### src/rtl/mem_access_ctrl_if.sv
// mem_access_ctrl_if
//   Handshake/control bundle between the memory-path controller, the
//   datapath and the memory.
//   Requests in:  Start, Next, MemReq, MemRW, MOC
//   Controls out: MFA, RW, MARLd, MARSel, MDRLd, MDRSel, IRLd, PCInc
//   Status out:   IRValid, MemDone, Busy, Timeout
//   slave modport  : the controller (mem_access_ctrl)
//   master modport : the datapath/memory side driving the requests
interface mem_access_ctrl_if;
  logic Start;
  logic Next;
  logic MemReq;
  logic MemRW;
  logic MOC;
  logic MFA;
  logic RW;
  logic MARLd;
  logic MARSel;
  logic MDRLd;
  logic MDRSel;
  logic IRLd;
  logic PCInc;
  logic IRValid;
  logic MemDone;
  logic Busy;
  logic Timeout;

  modport slave (
    input  Start, Next, MemReq, MemRW, MOC,
    output MFA, RW, MARLd, MARSel, MDRLd, MDRSel, IRLd, PCInc,
           IRValid, MemDone, Busy, Timeout
  );

  modport master (
    output Start, Next, MemReq, MemRW, MOC,
    input  MFA, RW, MARLd, MARSel, MDRLd, MDRSel, IRLd, PCInc,
           IRValid, MemDone, Busy, Timeout
  );
endinterface

### src/rtl/mem_access_ctrl.sv
// mem_access_ctrl
//   Control FSM for the MAR/MDR/IR memory path. Sequences instruction
//   fetches and execute-stage loads/stores over one MFA/MOC handshake and
//   raises a sticky Timeout if memory does not answer within TIMEOUT cycles.
//   CLK : rising-edge clock
//   RST : synchronous active-high reset
//   bus : mem_access_ctrl_if.slave (requests in, load enables/selects/status out)
//   TIMEOUT : max MFA cycles without MOC (>=2); CNT_W : counter width, 2**CNT_W >= TIMEOUT
module mem_access_ctrl #(
  parameter int unsigned TIMEOUT = 15,
  parameter int unsigned CNT_W   = 4
) (
  input  logic               CLK,
  input  logic               RST,
  mem_access_ctrl_if.slave   bus
);

  typedef enum logic [3:0] {
    IDLE,
    FMAR,
    FMEM,
    FIR,
    READY,
    DMAR,
    DMDR,
    DMEM,
    DDONE,
    ERR
  } state_t;

  localparam logic [CNT_W-1:0] CNT_LIM = CNT_W'(TIMEOUT - 1);

  state_t           state_q, state_d;
  logic [CNT_W-1:0] cnt_q, cnt_d;
  logic             wr_q, wr_d;

  always_ff @(posedge CLK) begin
    if (RST) begin
      state_q <= IDLE;
      cnt_q   <= '0;
      wr_q    <= 1'b0;
    end else begin
      state_q <= state_d;
      cnt_q   <= cnt_d;
      wr_q    <= wr_d;
    end
  end

  always_comb begin
    state_d     = state_q;
    // Counter is held at zero outside FMEM/DMEM, so it is already clear on entry.
    cnt_d       = '0;
    wr_d        = wr_q;
    bus.MFA     = 1'b0;
    bus.RW      = 1'b0;
    bus.MARLd   = 1'b0;
    bus.MARSel  = 1'b0;
    bus.MDRLd   = 1'b0;
    bus.MDRSel  = 1'b0;
    bus.IRLd    = 1'b0;
    bus.PCInc   = 1'b0;
    bus.IRValid = 1'b0;
    bus.MemDone = 1'b0;
    bus.Busy    = 1'b1;
    bus.Timeout = 1'b0;

    unique case (state_q)
      IDLE: begin
        bus.Busy = 1'b0;
        if (bus.Start) state_d = FMAR;
      end
      FMAR: begin
        bus.MARLd = 1'b1;
        state_d   = FMEM;
      end
      FMEM: begin
        bus.MFA = 1'b1;
        if (bus.MOC) begin
          bus.MDRLd = 1'b1;
          bus.PCInc = 1'b1;
          state_d   = FIR;
        end else if (cnt_q == CNT_LIM) begin
          state_d = ERR;
        end else begin
          cnt_d = cnt_q + CNT_W'(1);
        end
      end
      FIR: begin
        bus.IRLd = 1'b1;
        state_d  = READY;
      end
      READY: begin
        bus.IRValid = 1'b1;
        bus.Busy    = 1'b0;
        if (bus.MemReq) begin
          wr_d    = bus.MemRW;
          state_d = DMAR;
        end else if (bus.Next) begin
          state_d = FMAR;
        end
      end
      DMAR: begin
        bus.IRValid = 1'b1;
        bus.MARLd   = 1'b1;
        bus.MARSel  = 1'b1;
        state_d     = wr_q ? DMDR : DMEM;
      end
      DMDR: begin
        bus.IRValid = 1'b1;
        bus.MDRLd   = 1'b1;
        bus.MDRSel  = 1'b1;
        state_d     = DMEM;
      end
      DMEM: begin
        bus.IRValid = 1'b1;
        bus.MFA     = 1'b1;
        bus.RW      = wr_q;
        if (bus.MOC) begin
          bus.MDRLd = ~wr_q;
          state_d   = DDONE;
        end else if (cnt_q == CNT_LIM) begin
          state_d = ERR;
        end else begin
          cnt_d = cnt_q + CNT_W'(1);
        end
      end
      DDONE: begin
        bus.IRValid = 1'b1;
        bus.MemDone = 1'b1;
        state_d     = READY;
      end
      ERR: begin
        bus.Busy    = 1'b0;
        bus.Timeout = 1'b1;
      end
      default: begin
        bus.Busy = 1'b0;
        state_d  = IDLE;
      end
    endcase
  end

endmodule

### src/flat_wrapper.sv
// flat-port wrapper written by rule: the top's interface ports become plain ports
module mem_access_ctrl_flat 
#(
  parameter int unsigned TIMEOUT = 15,
  parameter int unsigned CNT_W   = 4
)
  (CLK, RST, bus_Start, bus_Next, bus_MemReq, bus_MemRW, bus_MOC, bus_MFA, bus_RW, bus_MARLd, bus_MARSel, bus_MDRLd, bus_MDRSel, bus_IRLd, bus_PCInc, bus_IRValid, bus_MemDone, bus_Busy, bus_Timeout);
  mem_access_ctrl_if bus_i ();
  input  logic CLK;
  input  logic RST;
  input wire logic [$bits(bus_i.Start)-1:0] bus_Start;
  input wire logic [$bits(bus_i.Next)-1:0] bus_Next;
  input wire logic [$bits(bus_i.MemReq)-1:0] bus_MemReq;
  input wire logic [$bits(bus_i.MemRW)-1:0] bus_MemRW;
  input wire logic [$bits(bus_i.MOC)-1:0] bus_MOC;
  output wire logic [$bits(bus_i.MFA)-1:0] bus_MFA;
  output wire logic [$bits(bus_i.RW)-1:0] bus_RW;
  output wire logic [$bits(bus_i.MARLd)-1:0] bus_MARLd;
  output wire logic [$bits(bus_i.MARSel)-1:0] bus_MARSel;
  output wire logic [$bits(bus_i.MDRLd)-1:0] bus_MDRLd;
  output wire logic [$bits(bus_i.MDRSel)-1:0] bus_MDRSel;
  output wire logic [$bits(bus_i.IRLd)-1:0] bus_IRLd;
  output wire logic [$bits(bus_i.PCInc)-1:0] bus_PCInc;
  output wire logic [$bits(bus_i.IRValid)-1:0] bus_IRValid;
  output wire logic [$bits(bus_i.MemDone)-1:0] bus_MemDone;
  output wire logic [$bits(bus_i.Busy)-1:0] bus_Busy;
  output wire logic [$bits(bus_i.Timeout)-1:0] bus_Timeout;
  assign bus_i.Start = bus_Start;
  assign bus_i.Next = bus_Next;
  assign bus_i.MemReq = bus_MemReq;
  assign bus_i.MemRW = bus_MemRW;
  assign bus_i.MOC = bus_MOC;
  assign bus_MFA = bus_i.MFA;
  assign bus_RW = bus_i.RW;
  assign bus_MARLd = bus_i.MARLd;
  assign bus_MARSel = bus_i.MARSel;
  assign bus_MDRLd = bus_i.MDRLd;
  assign bus_MDRSel = bus_i.MDRSel;
  assign bus_IRLd = bus_i.IRLd;
  assign bus_PCInc = bus_i.PCInc;
  assign bus_IRValid = bus_i.IRValid;
  assign bus_MemDone = bus_i.MemDone;
  assign bus_Busy = bus_i.Busy;
  assign bus_Timeout = bus_i.Timeout;
  mem_access_ctrl #(.TIMEOUT(TIMEOUT), .CNT_W(CNT_W)) u_core (.CLK(CLK), .RST(RST), .bus(bus_i));
endmodule
### config.mk
export PLATFORM = asap7
export DESIGN_NAME = mem_access_ctrl_flat
export DESIGN_NICKNAME = d
export VERILOG_FILES = /design/src/rtl/mem_access_ctrl_if.sv /design/src/rtl/mem_access_ctrl.sv /design/src/flat_wrapper.sv
export SDC_FILE = /design/constraint.sdc
export NUM_CORES = 1
export LEC_CHECK = 0
export ABC_AREA = 0
export BUFFER_PORTS_ARGS = -buffer_cell BUFx3_ASAP7_75t_R
export CORE_MARGIN = 1.2
export CORE_UTILIZATION = 50
export CORNER = TC
export CTS_CLUSTER_DIAMETER = 8
export CTS_CLUSTER_SIZE = 10
export DETAILED_ROUTE_END_ITERATION = 8
export PLACE_DENSITY = 0.76
export SLEW_MARGIN = 20
export SYNTH_ARGS = -nofsm -noshare
export SYNTH_HDL_FRONTEND = slang
export SYNTH_SLANG_ARGS = --single-unit
### constraint.sdc
# times in ps, capacitances in fF
create_clock -name CLK -period 360 [get_ports CLK]
set_clock_uncertainty 5 [all_clocks]
set_input_delay 72 -clock CLK [delete_from_list [all_inputs] [get_ports CLK]]
set_output_delay 72 -clock CLK [all_outputs]
set_load 1 [all_outputs]
### asap7_excerpts/config.mk
# From asap7/config.mk (excerpt)
# The design's config.mk overrides what is set with ?=.
export DONT_USE_CELLS          = *x1p*_ASAP7* *xp*_ASAP7*
export DONT_USE_CELLS          += SDF* ICG*
export PLACE_DENSITY ?= 0.60
export MIN_ROUTING_LAYER       ?= M2
export MIN_CLK_ROUTING_LAYER   ?= M4
export MAX_ROUTING_LAYER       ?= M7
### asap7_excerpts/tech.lef
# From asap7/lef/asap7_tech_1x_201209.lef (excerpt)
LAYER M2
  TYPE ROUTING ;
  DIRECTION HORIZONTAL ;
  WIDTH 0.018 ;
  PITCH 0.045 0.036 ;
END M2
LAYER M3
  TYPE ROUTING ;
  DIRECTION VERTICAL ;
  PITCH 0.036 ;
  WIDTH 0.018 ;
END M3
LAYER M4
  TYPE ROUTING ;
  DIRECTION HORIZONTAL ;
  PITCH 0.048 ;
  WIDTH 0.024 ;
END M4
LAYER M5
  TYPE ROUTING ;
  DIRECTION VERTICAL ;
  PITCH 0.048 ;
  WIDTH 0.024 ;
END M5
LAYER M6
  TYPE ROUTING ;
  DIRECTION HORIZONTAL ;
  PITCH 0.064 ;
  WIDTH 0.032 ;
END M6
LAYER M7
  TYPE ROUTING ;
  DIRECTION VERTICAL ;
  PITCH 0.064 ;
  WIDTH 0.032 ;
  TYPE ROUTING ;
  DIRECTION VERTICAL ;
END M7
# From asap7/lef/asap7sc7p5t_28_R_1x_220121a.lef (excerpt)
SITE asap7sc7p5t
  CLASS CORE ;
  SIZE 0.054 BY 0.270 ;
END asap7sc7p5t
### asap7_excerpts/setRC.tcl
# From asap7/setRC.tcl (excerpt)
# kohm/um and fF/um, for estimates until the routed wires are extracted.
set_layer_rc -layer M2 -resistance 4.62311E-02 -capacitance 1.84542E-01
set_layer_rc -layer M3 -resistance 3.63251E-02 -capacitance 1.53955E-01
set_layer_rc -layer M4 -resistance 2.03083E-02 -capacitance 1.89434E-01
set_layer_rc -layer M5 -resistance 1.93005E-02 -capacitance 1.71593E-01
set_layer_rc -layer M6 -resistance 1.18619E-02 -capacitance 1.76146E-01
set_layer_rc -layer M7 -resistance 1.25311E-02 -capacitance 1.47030E-01
set_wire_rc -signal -resistance 3.23151E-02 -capacitance 1.73323E-01
set_wire_rc -clock -resistance 5.13971E-02 -capacitance 1.44549E-01
### asap7_excerpts/cells.lib
/* Excerpt of the cell library that the flow read, with its values unchanged. It holds, for a
   selection of cell families, the type with the most total area after synthesis of the first run.
   It also covers part of the worst setup path after layout of the first run. Some of that path's
   arcs have their delay table, with only the index points near the path's slews and loads. The
   other tables are samples, cut to their first index points. Units and nominal conditions, the same
   in each file, are given once. Everything else is left out. */
/* asap7/lib/NLDM/asap7sc7p5t_AO_RVT_TT_nldm_211120.lib.gz */
library (asap7sc7p5t_AO_RVT_TT_nldm_211120) {
  delay_model : table_lookup;
  capacitive_load_unit (1,ff);
  leakage_power_unit : "1pW";
  time_unit : "1ps";
  voltage_unit : "1V";
  input_threshold_pct_fall : 50;
  input_threshold_pct_rise : 50;
  nom_temperature : 25;
  nom_voltage : 0.7;
  output_threshold_pct_fall : 50;
  output_threshold_pct_rise : 50;
  slew_lower_threshold_pct_fall : 10;
  slew_lower_threshold_pct_rise : 10;
  slew_upper_threshold_pct_fall : 90;
  slew_upper_threshold_pct_rise : 90;
  operating_conditions (PVT_0P7V_25C) {
    process : 1;
    temperature : 25;
    voltage : 0.7;
  }
  cell (AO21x1_ASAP7_75t_R) {
    area : 0.08748;
    leakage_power () {
      value : 121.333;
    }
    pin (Y) {
      direction : output;
      function : "(A1 * A2) + (B)";
    }
    pin (A1) {
      direction : input;
      capacitance : 0.556025;
    }
    pin (A2) {
      direction : input;
      capacitance : 0.57002;
    }
    pin (B) {
      direction : input;
      capacitance : 0.570737;
    }
  }
}
/* asap7/lib/NLDM/asap7sc7p5t_OA_RVT_TT_nldm_211120.lib.gz */
library (asap7sc7p5t_OA_RVT_TT_nldm_211120) {
  cell (OA21x2_ASAP7_75t_R) {
    area : 0.10206;
    leakage_power () {
      value : 177.822;
    }
    pin (Y) {
      direction : output;
      function : "(A1 * B) + (A2 * B)";
    }
    pin (A1) {
      direction : input;
      capacitance : 0.554684;
    }
    pin (A2) {
      direction : input;
      capacitance : 0.584891;
    }
    pin (B) {
      direction : input;
      capacitance : 0.572654;
    }
  }
}
/* asap7/lib/NLDM/asap7sc7p5t_SEQ_RVT_TT_nldm_220123.lib */
library (asap7sc7p5t_SEQ_RVT_TT_nldm_220123) {
  lu_table_template (delay_template_7x7) {
    variable_1 : input_net_transition;
    variable_2 : total_output_net_capacitance;
  }
  power_lut_template (passive_power_template_7x1) {
    variable_1 : input_transition_time;
  }
  cell (DFFHQNx1_ASAP7_75t_R) {
    area : 0.2916;
    leakage_power () {
      value : 229.737;
    }
    pin (QN) {
      direction : output;
      function : "IQN";
      timing () {
        related_pin : "CLK";
        timing_sense : non_unate;
        timing_type : rising_edge;
        cell_rise (delay_template_7x7) {
          index_1 ("5, 10, 20, 40");
          index_2 ("2.88, 5.76, 11.52, 23.04");
          values ( \
            "59.6949, 73.0025, 96.6372, 142.289", \
            "61.4278, 74.7336, 98.3684, 144.016", \
            "64.6866, 77.9935, 101.628, 147.28", \
            "70.0953, 83.3979, 107.046, 152.682" \
          );
        }
      }
    }
    pin (CLK) {
      direction : input;
      capacitance : 0.474736;
      internal_power () {
        when : "(!D * !QN)";
        fall_power (passive_power_template_7x1) {
          index_1 ("5, 10");
          values ( \
            "0.573837, 0.570405" \
          );
        }
      }
    }
    pin (D) {
      direction : input;
      capacitance : 0.558822;
    }
    ff (IQN,IQNN) {
      clocked_on : "CLK";
      next_state : "!D";
    }
  }
}
/* asap7/lib/NLDM/asap7sc7p5t_SIMPLE_RVT_TT_nldm_211120.lib.gz */
library (asap7sc7p5t_SIMPLE_RVT_TT_nldm_211120) {
  lu_table_template (delay_template_7x7_x1) {
    variable_1 : input_net_transition;
    variable_2 : total_output_net_capacitance;
  }
  cell (AND3x1_ASAP7_75t_R) {
    area : 0.08748;
    leakage_power () {
      value : 100.76;
    }
    pin (Y) {
      direction : output;
      function : "(A * B * C)";
    }
    pin (A) {
      direction : input;
      capacitance : 0.589755;
    }
    pin (B) {
      direction : input;
      capacitance : 0.553015;
    }
    pin (C) {
      direction : input;
      capacitance : 0.55229;
    }
  }
  cell (NAND2x1_ASAP7_75t_R) {
    area : 0.08748;
    leakage_power () {
      value : 91.2355;
    }
    pin (Y) {
      direction : output;
      function : "(!A) + (!B)";
      timing () {
        related_pin : "B";
        timing_sense : negative_unate;
        timing_type : combinational;
        cell_fall (delay_template_7x7_x1) {
          index_1 ("40, 80, 160");
          index_2 ("1.44, 2.88, 5.76");
          values ( \
            "16.8992, 23.1671, 32.7547", \
            "21.3879, 30.0204, 43.0511", \
            "26.6206, 38.4652, 56.308" \
          );
        }
      }
    }
    pin (A) {
      direction : input;
      capacitance : 0.990183;
    }
    pin (B) {
      direction : input;
      capacitance : 0.990331;
    }
  }
  cell (NOR2x1_ASAP7_75t_R) {
    area : 0.08748;
    pin (Y) {
      direction : output;
      function : "(!A * !B)";
      timing () {
        related_pin : "B";
        timing_sense : negative_unate;
        timing_type : combinational;
        cell_rise (delay_template_7x7_x1) {
          index_1 ("20, 40");
          index_2 ("0.72, 1.44, 2.88");
          values ( \
            "12.2779, 15.8252, 21.623", \
            "15.6756, 20.4139, 27.8606" \
          );
        }
      }
    }
    pin (A) {
      direction : input;
      capacitance : 1.00136;
    }
    pin (B) {
      direction : input;
      capacitance : 1.01718;
    }
  }
  cell (OR5x1_ASAP7_75t_R) {
    area : 0.11664;
    pin (Y) {
      direction : output;
      function : "(A) + (B) + (C) + (D) + (E)";
      timing () {
        related_pin : "E";
        timing_sense : positive_unate;
        timing_type : combinational;
        cell_fall (delay_template_7x7_x1) {
          index_1 ("20, 40");
          index_2 ("0.72, 1.44, 2.88");
          values ( \
            "48.4148, 52.9409, 60.2208", \
            "51.6454, 56.1852, 63.4548" \
          );
        }
      }
    }
    pin (A) {
      direction : input;
      capacitance : 0.516661;
    }
    pin (B) {
      direction : input;
      capacitance : 0.469667;
    }
    pin (C) {
      direction : input;
      capacitance : 0.468006;
    }
    pin (D) {
      direction : input;
      capacitance : 0.468636;
    }
    pin (E) {
      direction : input;
      capacitance : 0.505944;
    }
  }
}
* Yosys cells after proc, flatten, opt, wreduce, memory -nomap -nowiden *
Cells that the tools add are included.

storage, ports and cells
  memory bits (writable) = 0
  bits in latches = 0
  memories = 0
  bits in read-only memories = 0
  flip-flop bits (word level) = 9

cells by class
  div/mod/pow operators = 0
  $add $sub $neg = 1
  equal/unequal tests = 12
  reduce and logical (&&, ||, !) cells = 9
  mux-type cells = 22
  order comparisons = 0
  shift-type cells = 0
  multipliers = 0
  bitwise gates (word level) = 3

operators by type and width
  cell                 number
  $pmux 4 s9           1
  $mux 4               6
  $eq 4x3->1 const B   4
  $mux 1               14
  $eq 4x4->1 const B   3
  $eq 4x2->1 const B   2
  $reduce_or 7->1      1
  $reduce_or 2->1      3
  $reduce_or 5->1      1
  $add 4x1->4 const B  1
  $eq 4x1->1 const B   1
  $logic_not 4->1      1
  $reduce_or 4->1      1
  $ne 3x3->1 const B   1
  $not 1->1            3
  $pmux 1 s3           1
  $reduce_and 3->1     1
  $ne 2x2->1 const B   1
  $reduce_and 2->1     1

* Longest topological paths before layout *
Gate-level depths: netlist of the first run.

  word-level depth = 4
  gate-level depth with buffers = 7

* Worst setup path before layout of the first run *
OpenSTA, ideal clock, no wires.

  kind = register -> output
  start point = register u_core.state_q[1]
  end point = output bus_MDRLd
  stages on the path, launching flop included = 6
  path buffers = 1
  arrival = 180.8 ps
  slack = 102.2 ps
  path through = DFFHQNx1 > BUFx4f > INVx2 > AND2x4 > OA211x2 > AO21x1

on the way
  cells in the longest elaborated chain, start to end = 2

RTL lines
  element                                          RTL line               RTL
  start, declared                                  mem_access_ctrl.sv:33  state_t state_q, state_d;
  start signal, assigned                           mem_access_ctrl.sv:43  state_q <= state_d;
  $eq 4x3->1 / $eq 4x2->1 (equally long branches)  mem_access_ctrl.sv:67  unique case (state_q)
  $pmux 1 s3 (*)                                   mem_access_ctrl.sv:67
  end, declared                                    flat_wrapper.sv:20     output wire logic [$bits(bus_i.MDRLd)-1:0] bus_MDRLd;

Mark *: on every way between the ends. The rest lies on a longest branch, timed or not.

* Worst setup path after layout of the first run *
  start point = register u_core.state_q[1]
  end point = output bus_Timeout

on the way
  cells in the longest elaborated chain, start to end = 2

RTL lines
  element        RTL line               RTL
  $eq 4x4->1     mem_access_ctrl.sv:67
  $mux 1         mem_access_ctrl.sv:67
  end, declared  flat_wrapper.sv:27     output wire logic [$bits(bus_i.Timeout)-1:0] bus_Timeout;

Every way passes these cells.

* Use of the excerpt's cells after synthesis of the first run *
cells by type
  cell              number  area of all instances (um^2)
  DFFHQNx1          9       2.624
  AO21x1            10      0.875
  OA21x2            8       0.816
  AND3x1            8       0.700
  NAND2x1           7       0.612
  NOR2x1            4       0.350
  OR5x1             1       0.117
  other types (22)  46      4.491
  total             93      10.585

* Slew, load and delay along the final worst setup path of the first run *
Extracted parasitics: loads include the wires, and delays are computed at the effective capacitance, not at the whole load.

start of the path
  kind = register -> output
  clock arrival at the launching flip-flop = 39.2 ps

arcs
  cell      pins       edge in and out  wire delay to the input (ps)  input transition (ps)  output load (fF)  arc delay (ps)
  DFFHQNx1  CLK -> QN  rise -> rise     0.0                           18.9                   9.14              91.0
  NAND2x1   B -> Y     rise -> fall     1.0                           92.9                   1.75              24.1
  OR5x1     E -> Y     fall -> fall     0.1                           30.8                   0.61              49.5
  OA21x2    B -> Y     fall -> fall     0.0                           15.7                   6.88              30.5
  NOR2x1    B -> Y     fall -> rise     0.4                           30.5                   0.70              13.9
  BUFx3     A -> Y     rise -> rise     0.0                           20.3                   1.12              19.9

at the end point
  arrival = 269.9 ps
  required time = 283.0 ps
  slack = 13.1 ps

==> results of run 1 <==
-- kinds of logic after synthesis --
kind of cell | synth area share
xor gates and xnor gates | 0.0303
buffers and inverters | 0.125
and+or+nand+nor | 0.340
DFF | 0.248
AOI/OAI and AO/OA | 0.256
-- metal layers --
layer | global-route usage | vias up | wire, microns
M1 | - | 357 | -
M2 | 0.121 | 450 | 82
M5 | 0.0216 | 0 | 9
M7 | 0 | - | 0
M4 | 0.0320 | 11 | 19
M6 | 0 | 0 | 0
M3 | 0.0997 | 56 | 93
-- worst paths after layout --
check,startpoint,to,slack (ps),depth (start not counted)
min,RST,u_core.state_q[0]$_SDFFE_PP0P_,36,2
max reg2reg,u_core.state_q[0]$_SDFFE_PP0P_,u_core.cnt_q[2]$_SDFF_PP0_,94,6
min reg2reg,u_core.cnt_q[0]$_SDFF_PP0_,u_core.cnt_q[0]$_SDFF_PP0_,70,1
max,u_core.state_q[1]$_SDFFE_PP0P_,bus_Timeout,13,5
-- power groups by stage --
| stage | Clock [uW] | Combinational, uW | Sequential (uW) |
|---|---|---|---|
| final | 21.9 | 104 | 51.0 |
| after global routing | 23.7 | 110 | 51.9 |
| after CTS | 22.2 | 104 | 51.1 |
| after detailed placement | 0 | 104 | 52.1 |
| after global placement | 0 | 104 | 52.0 |
| after floorplan | 0 | 104 | 42.8 |
-- flip-flops by register name, indices dropped and copies added, names as in the netlist --
signal          flops
u_core.cnt_q        4
u_core.wr_q         1
u_core.state_q      4
-- cells in the final DEF, fill, tap and decap left out --
cell      synthesis  routed
XNOR2x2           1       1
BUFx3             2      20
OAI21x1           1       1
NAND2x1           7       7
BUFx2             0       4
INVx4             1       1
AND4x1            4       4
AND5x1            1       1
AND2x2            4       4
NOR2x1            4       4
OA21x2            8       8
AND3x2            1       1
INVx2             2       2
OR3x1             3       3
NAND2x2           1       1
OR2x2             1       1
AOI211x1          1       1
OR4x1             2       2
DFFHQNx1          9       9
AOI21x1           2       2
INVx1             9       9
AND2x4            1       1
AO21x1           10      10
AND3x1            8       8
AOI22x1           1       1
OA211x2           3       3
OR5x1             1       1
XOR2x2            1       1
-- stage by stage --
step                      hold slack (ps)  instance area (sq um)  std cells
final                                35.8                   12.8        143
after global placement               68.4                   12.5        139
after global routing                 33.5                   12.8        143
after detailed placement             69.8                   12.5        139
after floorplan                      62.7                   10.6         93
after CTS                            35.5                   12.8        143
-- area by class of cell --
| class | instances | share of cell area |
|---|---|---|
| multi-input combinational | 66 | 0.517 |
| sequential | 9 | 0.205 |
| timing repair buffer | 20 | 0.136 |
| tap | 32 | 0.0727 |
| inverter | 12 | 0.0466 |
| clock buffer | 4 | 0.0227 |
==> out/results.ini, run 1 <==
[drt]
post-route-drc-count = 0
viasPerCell = 6.11
wl_per_cell_microns = 1.43
antenna_left = 0
drt_wl_total_microns = 204
first_pass_iters = 2
drtIter0Drc = 25
num_vias = 874

[critical_path]
path_cells = NAND2x1 -> OR5x1 -> OA21x2 -> NOR2x1 -> BUFx3
worstPathMaxFanout = 11
crit_family = flip-flops
start_kind = flop
worst-path-buf-inv = 1
cp.required_ps = 283
critical_path_class = reg2out
worstPathArrival_ps = 270
cp-end-kind = primary output
cp_slowest_cell = DFFHQNx1
cp_slowest_stage_delay_ps = 91

[die]
fp.dieH_microns = 7.00
ios = 19
initial_core_util = 0.540
die_w_microns = 7.00
fp.coreArea_sq_um = 19.6
design.die.area_sq_um = 49.0
rows = 16

[placed_design]
hpwlAfterDp_microns = 165
io_buffers = 18
dp_slack_ps = 58.7
place_congestion = 0.487

[power]
comb_power_share = 0.589
p_leak_uw = 0.0128
p_int_uw = 101
p_sw_uw = 75.8
switching_share = 0.428
p_clk_frac = 0.123
peakVddDrop_mv = 4.07
power_frac_seq = 0.288
p_total_uw = 177
powerDensity_nw_per_um2 = 13800

[grt]
grt_pass1_vias = 829
grt_util_all_layers = 0.0557
grt_overflow_total = 0
grt_pass1_wl_microns = 355
grt_max_degree = 15

[synthesis]
synthFlopType = DFFHQNx1
synthTopCellsByArea = DFFHQNx1, AO21x1, OA21x2, AND3x1, NAND2x1
yosys_warnings = 1
synth_commonest_cells = AO21x1, DFFHQNx1, INVx1
ys_ff_latch = 9
syn-num-nets = 100
synth_cell_types = 29
synth_top_area_share = 0.248
synth_cells = 93
avgSynthCellArea_sq_um = 0.114
yosysMostFrequentCell = AO21x1
synth_top_area_cell = DFFHQNx1
seq_area_frac_synth = 0.248
async_flop_share = 0
syn-cell-area_sq_um = 10.6

[sta]
fin_tns_setup_ps = 0
hold_viol = 0
fin_crit_sh = 0.963
final-setup-viol-count = 0
rsz0062_at_grt = false
relSlewSlack = 0.703
worstMarginPinSlew_ps = 95.0
setup_ws_ps = 13.1
clock.fmax_ghz = 2.88
period_needed_ps = 347
slew_violations = 0

[cells_and_area]
multi_input_area_sq_um = 6.63
antennaDiodeCount = 0
fin_nets = 119
layout-drive-gt1-share = 0.432
fin_util = 0.655
syn_to_final_growth_pct = 21.2
fill_cells = 118
ff_latch_area_sq_um = 2.62

[clock_tree]
clock-sinks = 9
cts_buffer_depth = 2
ctsHoldBuffers = 0
tritoncts = done
insertion_delay_ps = 39
cts_setup_buffers = 0
cts_resized = 0
cts_root_buf = BUFx2
cts_buffers = 3
clk_pin_slew_worst_paths_ps = 19
htreeDepth = 1

[job]
max_cap_violations = 0

[worst_hold_path]
hp-class = in2reg

[status]
status = completed

Note: power is estimated with default switching activity, not from simulation.
==> run 2, diff against run 1 <==
--- a/config.mk
+++ b/config.mk
@@ -14,6 +14,7 @@
 export CTS_CLUSTER_SIZE = 10
 export DETAILED_ROUTE_END_ITERATION = 8
 export PLACE_DENSITY = 0.76
+export REMOVE_ABC_BUFFERS = 1
 export SLEW_MARGIN = 20
 export SYNTH_ARGS = -nofsm -noshare
 export SYNTH_HDL_FRONTEND = slang
==> run 2 against run 1 <==
Effect of this change: combinational power barely moved; global-route usage rose by 0.10 points; sequential cell count unchanged; sequential share of layout area is 0.090 points higher; design area grew 0.11%; register-to-register slack better by 5 ps; hold slack got worse by 2.6 ps; sequential power increased by 6.1%; final cell count is the same.
==> out/results.ini, run 2 (synthesized netlist as in run 1, its figures left out) <==
[sta]
clock.fmax_ghz = 2.87  ; -0.30%
rsz0062_at_grt = false
fin_tns_setup_ps = 0  ; unchanged
relSlewSlack = 0.692  ; -0.0107
fin_crit_sh = 0.966  ; +0.00291
setup_ws_ps = 12.1  ; -1.05 ps
slew_violations = 0  ; unchanged
final-setup-viol-count = 0  ; unchanged
worstMarginPinSlew_ps = 98.4  ; +3.43 ps
hold_viol = 0  ; unchanged
period_needed_ps = 348  ; +1.05 ps

[clock_tree]
cts_buffers = 3  ; unchanged
ctsHoldBuffers = 0  ; unchanged
insertion_delay_ps = 41  ; +2 ps
clk_pin_slew_worst_paths_ps = 23  ; +4 ps
tritoncts = done
cts_buffer_depth = 2  ; unchanged
htreeDepth = 1  ; unchanged
clock-sinks = 9  ; unchanged
cts_resized = 0  ; unchanged
cts_setup_buffers = 0  ; unchanged
cts_root_buf = BUFx2

[cells_and_area]
mostFrequentLayoutCells = BUFx3, AO21x1, INVx1
layout-drive-gt1-share = 0.441  ; +0.00901
fin_util = 0.656  ; +0.000744
fill_cells = 101  ; -14%
antennaDiodeCount = 0  ; unchanged
syn_to_final_growth_pct = 21.4
reg_top3 = u_core.cnt_q x4, u_core.state_q x4, u_core.wr_q x1
final_common_cell = BUFx3
fin_cells = 143  ; unchanged
fin_nets = 119  ; unchanged

[critical_path]
critical_path_class = reg2out
worstPathMaxFanout = 11  ; unchanged
cp.required_ps = 283  ; about the same
worstPathArrival_ps = 271  ; about the same
cp-end-kind = primary output
reg2regPathDepth = 5  ; -1
start_kind = flop

[grt]
grt_overflow_total = 0  ; unchanged
grt_pass1_wl_microns = 353  ; -0.56%
grt_max_degree = 12  ; -3
grt_pass1_vias = 801  ; -3.4%
grt_util_all_layers = 0.0568  ; +0.00103

[die]
fp.coreArea_sq_um = 19.6  ; unchanged
initial_core_util = 0.540  ; unchanged
rows = 16  ; unchanged
ios = 19  ; unchanged
design.die.area_sq_um = 49.0  ; unchanged
fp.dieH_microns = 7.00  ; unchanged
die_w_microns = 7.00  ; unchanged

[drt]
first_pass_iters = 2  ; unchanged
drt_wl_total_microns = 220  ; +7.8%
num_vias = 921  ; +5.4%
wl_per_cell_microns = 1.54  ; +7.8%
antenna_left = 0  ; unchanged
viasPerCell = 6.44  ; +5.4%
drtIter0Drc = 33  ; +32%
post-route-drc-count = 0  ; unchanged

[power]
peakVddDrop_mv = 3.98  ; -2.3%
p_leak_uw = 0.0128  ; +0.41%
powerDensity_nw_per_um2 = 13900  ; +0.88%

[placed_design]
dp_slack_ps = 57.2  ; -1.50 ps
place_congestion = 0.482  ; -1.0%
hpwlAfterDp_microns = 170  ; +2.9%
io_buffers = 18  ; unchanged
place_inst = 139  ; unchanged

[status]
status = completed

[worst_hold_path]
min_delay_path_depth = 2  ; unchanged
hp-class = in2reg

[job]
max_cap_violations = 0  ; unchanged

-- run 2: cell count changes in the layout (fill, tap and decap cells not counted) --
| cell | before | now |
|---|---|---|
| DFFHQNx1 | 9 | 8 |
| DFFHQNx2 | 0 | 1 |
-- run 2: path summary, 6_finish.rpt --
kind | startpoint | endpoint | slack (ps)
setup / recovery | u_core.state_q[3]$_SDFFE_PP0P_ | bus_Timeout | 12
hold / removal | RST | u_core.state_q[0]$_SDFFE_PP0P_ | 33
setup reg to reg | u_core.state_q[3]$_SDFFE_PP0P_ | u_core.state_q[3]$_SDFFE_PP0P_ | 99
hold reg to reg | u_core.cnt_q[0]$_SDFF_PP0_ | u_core.cnt_q[0]$_SDFF_PP0_ | 70
-- run 2: final cells by class --
class	instances	area, sq um	area share
clock buffers	4	0.292	0.0227
flip-flops and latches	9	2.64	0.205
repair buffers	20	1.75	0.136
well taps	32	0.933	0.0726
inverters	12	0.598	0.0465
multi-input cells	66	6.63	0.516
-- run 2: power breakdown --
part	internal (uW)	total (uW)	switching, uW
logic	51.5	102	50.3
clock network	11.2	23.0	11.8
registers	39.0	54.1	15.0
total	102	179	77.2
-- run 2: metal layers --
layer  global-route usage  vias up  wire length [microns]
M6                      0        0                      0
M4                 0.0244       14                     20
M3                 0.0971       64                     94
M7                      0        -                      0
M5                 0.0250        0                     11
M1                      -      357                      -
M2                  0.132      486                     93
-- run 2: stage by stage --
stage	cell area, sq um	power, uW	hold slack, ps
finish	12.8	179	33.2
global route	12.8	186	32.9
CTS	12.8	178	34.4
detailed placement	12.5	156	69.4
global placement	12.5	156	68.4
floorplan	9.86	131	62.7
-- run 2: critical path: stages (launching register included) --
cell	delay, ps
DFFHQNx1	92
NAND2x1	23
OR5x1	50
OA21x2	31
NOR2x1	14
BUFx3	20
==> run 3, diff against run 2 <==
--- a/config.mk
+++ b/config.mk
@@ -7,13 +7,15 @@
 export LEC_CHECK = 0
 export ABC_AREA = 0
 export BUFFER_PORTS_ARGS = -buffer_cell BUFx3_ASAP7_75t_R
+export CELL_PAD_IN_SITES_DETAIL_PLACEMENT = 0
+export CELL_PAD_IN_SITES_GLOBAL_PLACEMENT = 2
 export CORE_MARGIN = 1.2
-export CORE_UTILIZATION = 50
+export CORE_UTILIZATION = 35
 export CORNER = TC
 export CTS_CLUSTER_DIAMETER = 8
 export CTS_CLUSTER_SIZE = 10
 export DETAILED_ROUTE_END_ITERATION = 8
-export PLACE_DENSITY = 0.76
+export PLACE_DENSITY_LB_ADDON = 0.1
 export REMOVE_ABC_BUFFERS = 1
 export SLEW_MARGIN = 20
 export SYNTH_ARGS = -nofsm -noshare
==> run 3 against run 2 <==
Effect of this change: hold slack better by 2.6 ps; first-iteration DRC count up 6.1%; via count is 5.9% lower; largest power group unchanged; critical path depth is the same; non-clock buffer count rose by 1.
==> out/results.ini, run 3 (synthesized netlist as in run 1, its figures left out) <==
[critical_path]
cp-end-kind = primary output
r2r_slack_ps = 84  ; -14 ps
crit_path_start = u_core.state_q[3]$_SDFFE_PP0P_
r2r-end = u_core.cnt_q[2]$_SDFF_PP0_
crit_end = bus_Timeout
reg2regPathDepth = 6  ; +1
cp.required_ps = 283  ; about the same
r2r-start = u_core.state_q[0]$_SDFFE_PP0P_
worstPathMaxFanout = 11  ; unchanged
critical_path_class = reg2out
worstPathArrival_ps = 269  ; -2 ps
start_kind = flop

[sta]
slew_violations = 0  ; unchanged
fin_crit_sh = 0.960  ; -0.00634
clock.fmax_ghz = 2.89  ; +0.66%
rsz0062_at_grt = false
hold_viol = 0  ; unchanged
fin_hold_ws_ps = 35.8  ; +2.58 ps
worstMarginPinSlew_ps = 96.3  ; -2.10 ps
period_needed_ps = 346  ; -2.28 ps
final-setup-viol-count = 0  ; unchanged
relSlewSlack = 0.699  ; +0.00655
fin_tns_setup_ps = 0  ; unchanged

[die]
ios = 19  ; unchanged
initial_core_util = 0.378  ; -0.162
fp.dieH_microns = 7.90  ; +13%
design.die.area_sq_um = 62.4  ; +27%
rows = 19  ; +3
fp.coreArea_sq_um = 28.0  ; +43%
die_w_microns = 7.90  ; +13%

[drt]
antenna_left = 0  ; unchanged
drtIter0Drc = 35  ; +6.1%
post-route-drc-count = 0  ; unchanged
num_vias = 867  ; -5.9%
drt_wl_total_microns = 228  ; +3.6%
viasPerCell = 5.78  ; -10%
wl_per_cell_microns = 1.52  ; -1.2%
first_pass_iters = 2  ; unchanged

[placed_design]
place_congestion = 0.455  ; -5.7%
place_inst = 146  ; +5.0%
io_buffers = 18  ; unchanged
hpwlAfterDp_microns = 187  ; +10%

[cells_and_area]
fin_cells = 150  ; +4.9%
antennaDiodeCount = 0  ; unchanged
reg_top3 = u_core.cnt_q x4, u_core.state_q x4, u_core.wr_q x1
layout-drive-gt1-share = 0.438  ; -0.00394
syn_to_final_growth_pct = 23.7
mostFrequentLayoutCells = BUFx3, AO21x1, INVx1, DFFHQNx1
fin_nets = 120  ; +0.84%
final_common_cell = BUFx3

[clock_tree]
cts_root_buf = BUFx2
cts_buffers = 3  ; unchanged
htreeDepth = 1  ; unchanged
cts_setup_buffers = 0  ; unchanged
ctsHoldBuffers = 0  ; unchanged
clock-sinks = 9  ; unchanged
insertion_delay_ps = 39  ; -2 ps
tritoncts = done
cts_buffer_depth = 2  ; unchanged
clk_pin_slew_worst_paths_ps = 18  ; -5 ps
cts_resized = 0  ; unchanged

[grt]
grt_max_degree = 12  ; unchanged
grt_pass1_wl_microns = 376  ; +6.5%
grt_overflow_total = 0  ; unchanged
grt_pass1_vias = 839  ; +4.7%
grt_util_all_layers = 0.0492  ; -0.00759

[job]
max_cap_violations = 0  ; unchanged

[power]
peakVddDrop_mv = 5.19  ; +31%
powerDensity_nw_per_um2 = 13700  ; -2.0%
p_leak_uw = 0.0130  ; +0.89%

[status]
status = completed

[worst_hold_path]
holdCritStartpoint = RST
hp-class = in2reg

run 3: where the power goes:
part / leakage, uW / internal [uW] / switching (uW)
Combinational: 0.0107 / 52.9 / 53.3
Sequential: 0.00199 / 38.8 / 12.4
Clock: 0.000273 / 11.2 / 10.2
run 3: layer usage:
layer / global-route usage / routed length [microns]
M3: 0.0828 / 96
M4: 0.0314 / 29
M7: 0 / 0
M6: 0 / 0
M5: 0.0203 / 10
M2: 0.109 / 92
run 3: through the flow:
stage	cell area (sq um)	util	total power (uW)	worst slack, ps
global route	13.1	0.468	188	2.96
CTS	13.1	0.468	180	15.1
floorplan	9.86	-	131	68.0
global placement	12.8	0.458	158	60.4
finish	13.1	0.468	179	14.4
detailed placement	12.8	0.458	159	59.5
run 3: final cells by class:
cell class                 count  area [sq um]
tap                           38          1.11
fill                         178          14.9
clock buffer                   4         0.292
sequential                     9          2.62
multi-input combinational     66          6.63
inverter                      12         0.598
timing repair buffer          21          1.84
run 3: how the worst min path moves through the flow:
| stage | endpoint | cells past startpoint |
|---|---|---|
| 6_report | u_core.state_q[0]$_SDFFE_PP0P_ | 2 |
| 5_1_grt | u_core.state_q[0]$_SDFFE_PP0P_ | 2 |
| 4_1_cts | u_core.state_q[0]$_SDFFE_PP0P_ | 2 |
| 3_5_place_dp | u_core.cnt_q[0]$_SDFF_PP0_ | 1 |
| 3_3_place_gp | u_core.cnt_q[0]$_SDFF_PP0_ | 1 |
| 2_1_floorplan | u_core.state_q[0]$_SDFFE_PP0P_ | 1 |
run 3: critical path, cell delays in order (launching register included):
cell	delay, ps
DFFHQNx1	91
NAND2x1	23
OR5x1	49
OA21x2	31
NOR2x1	14
BUFx3	19
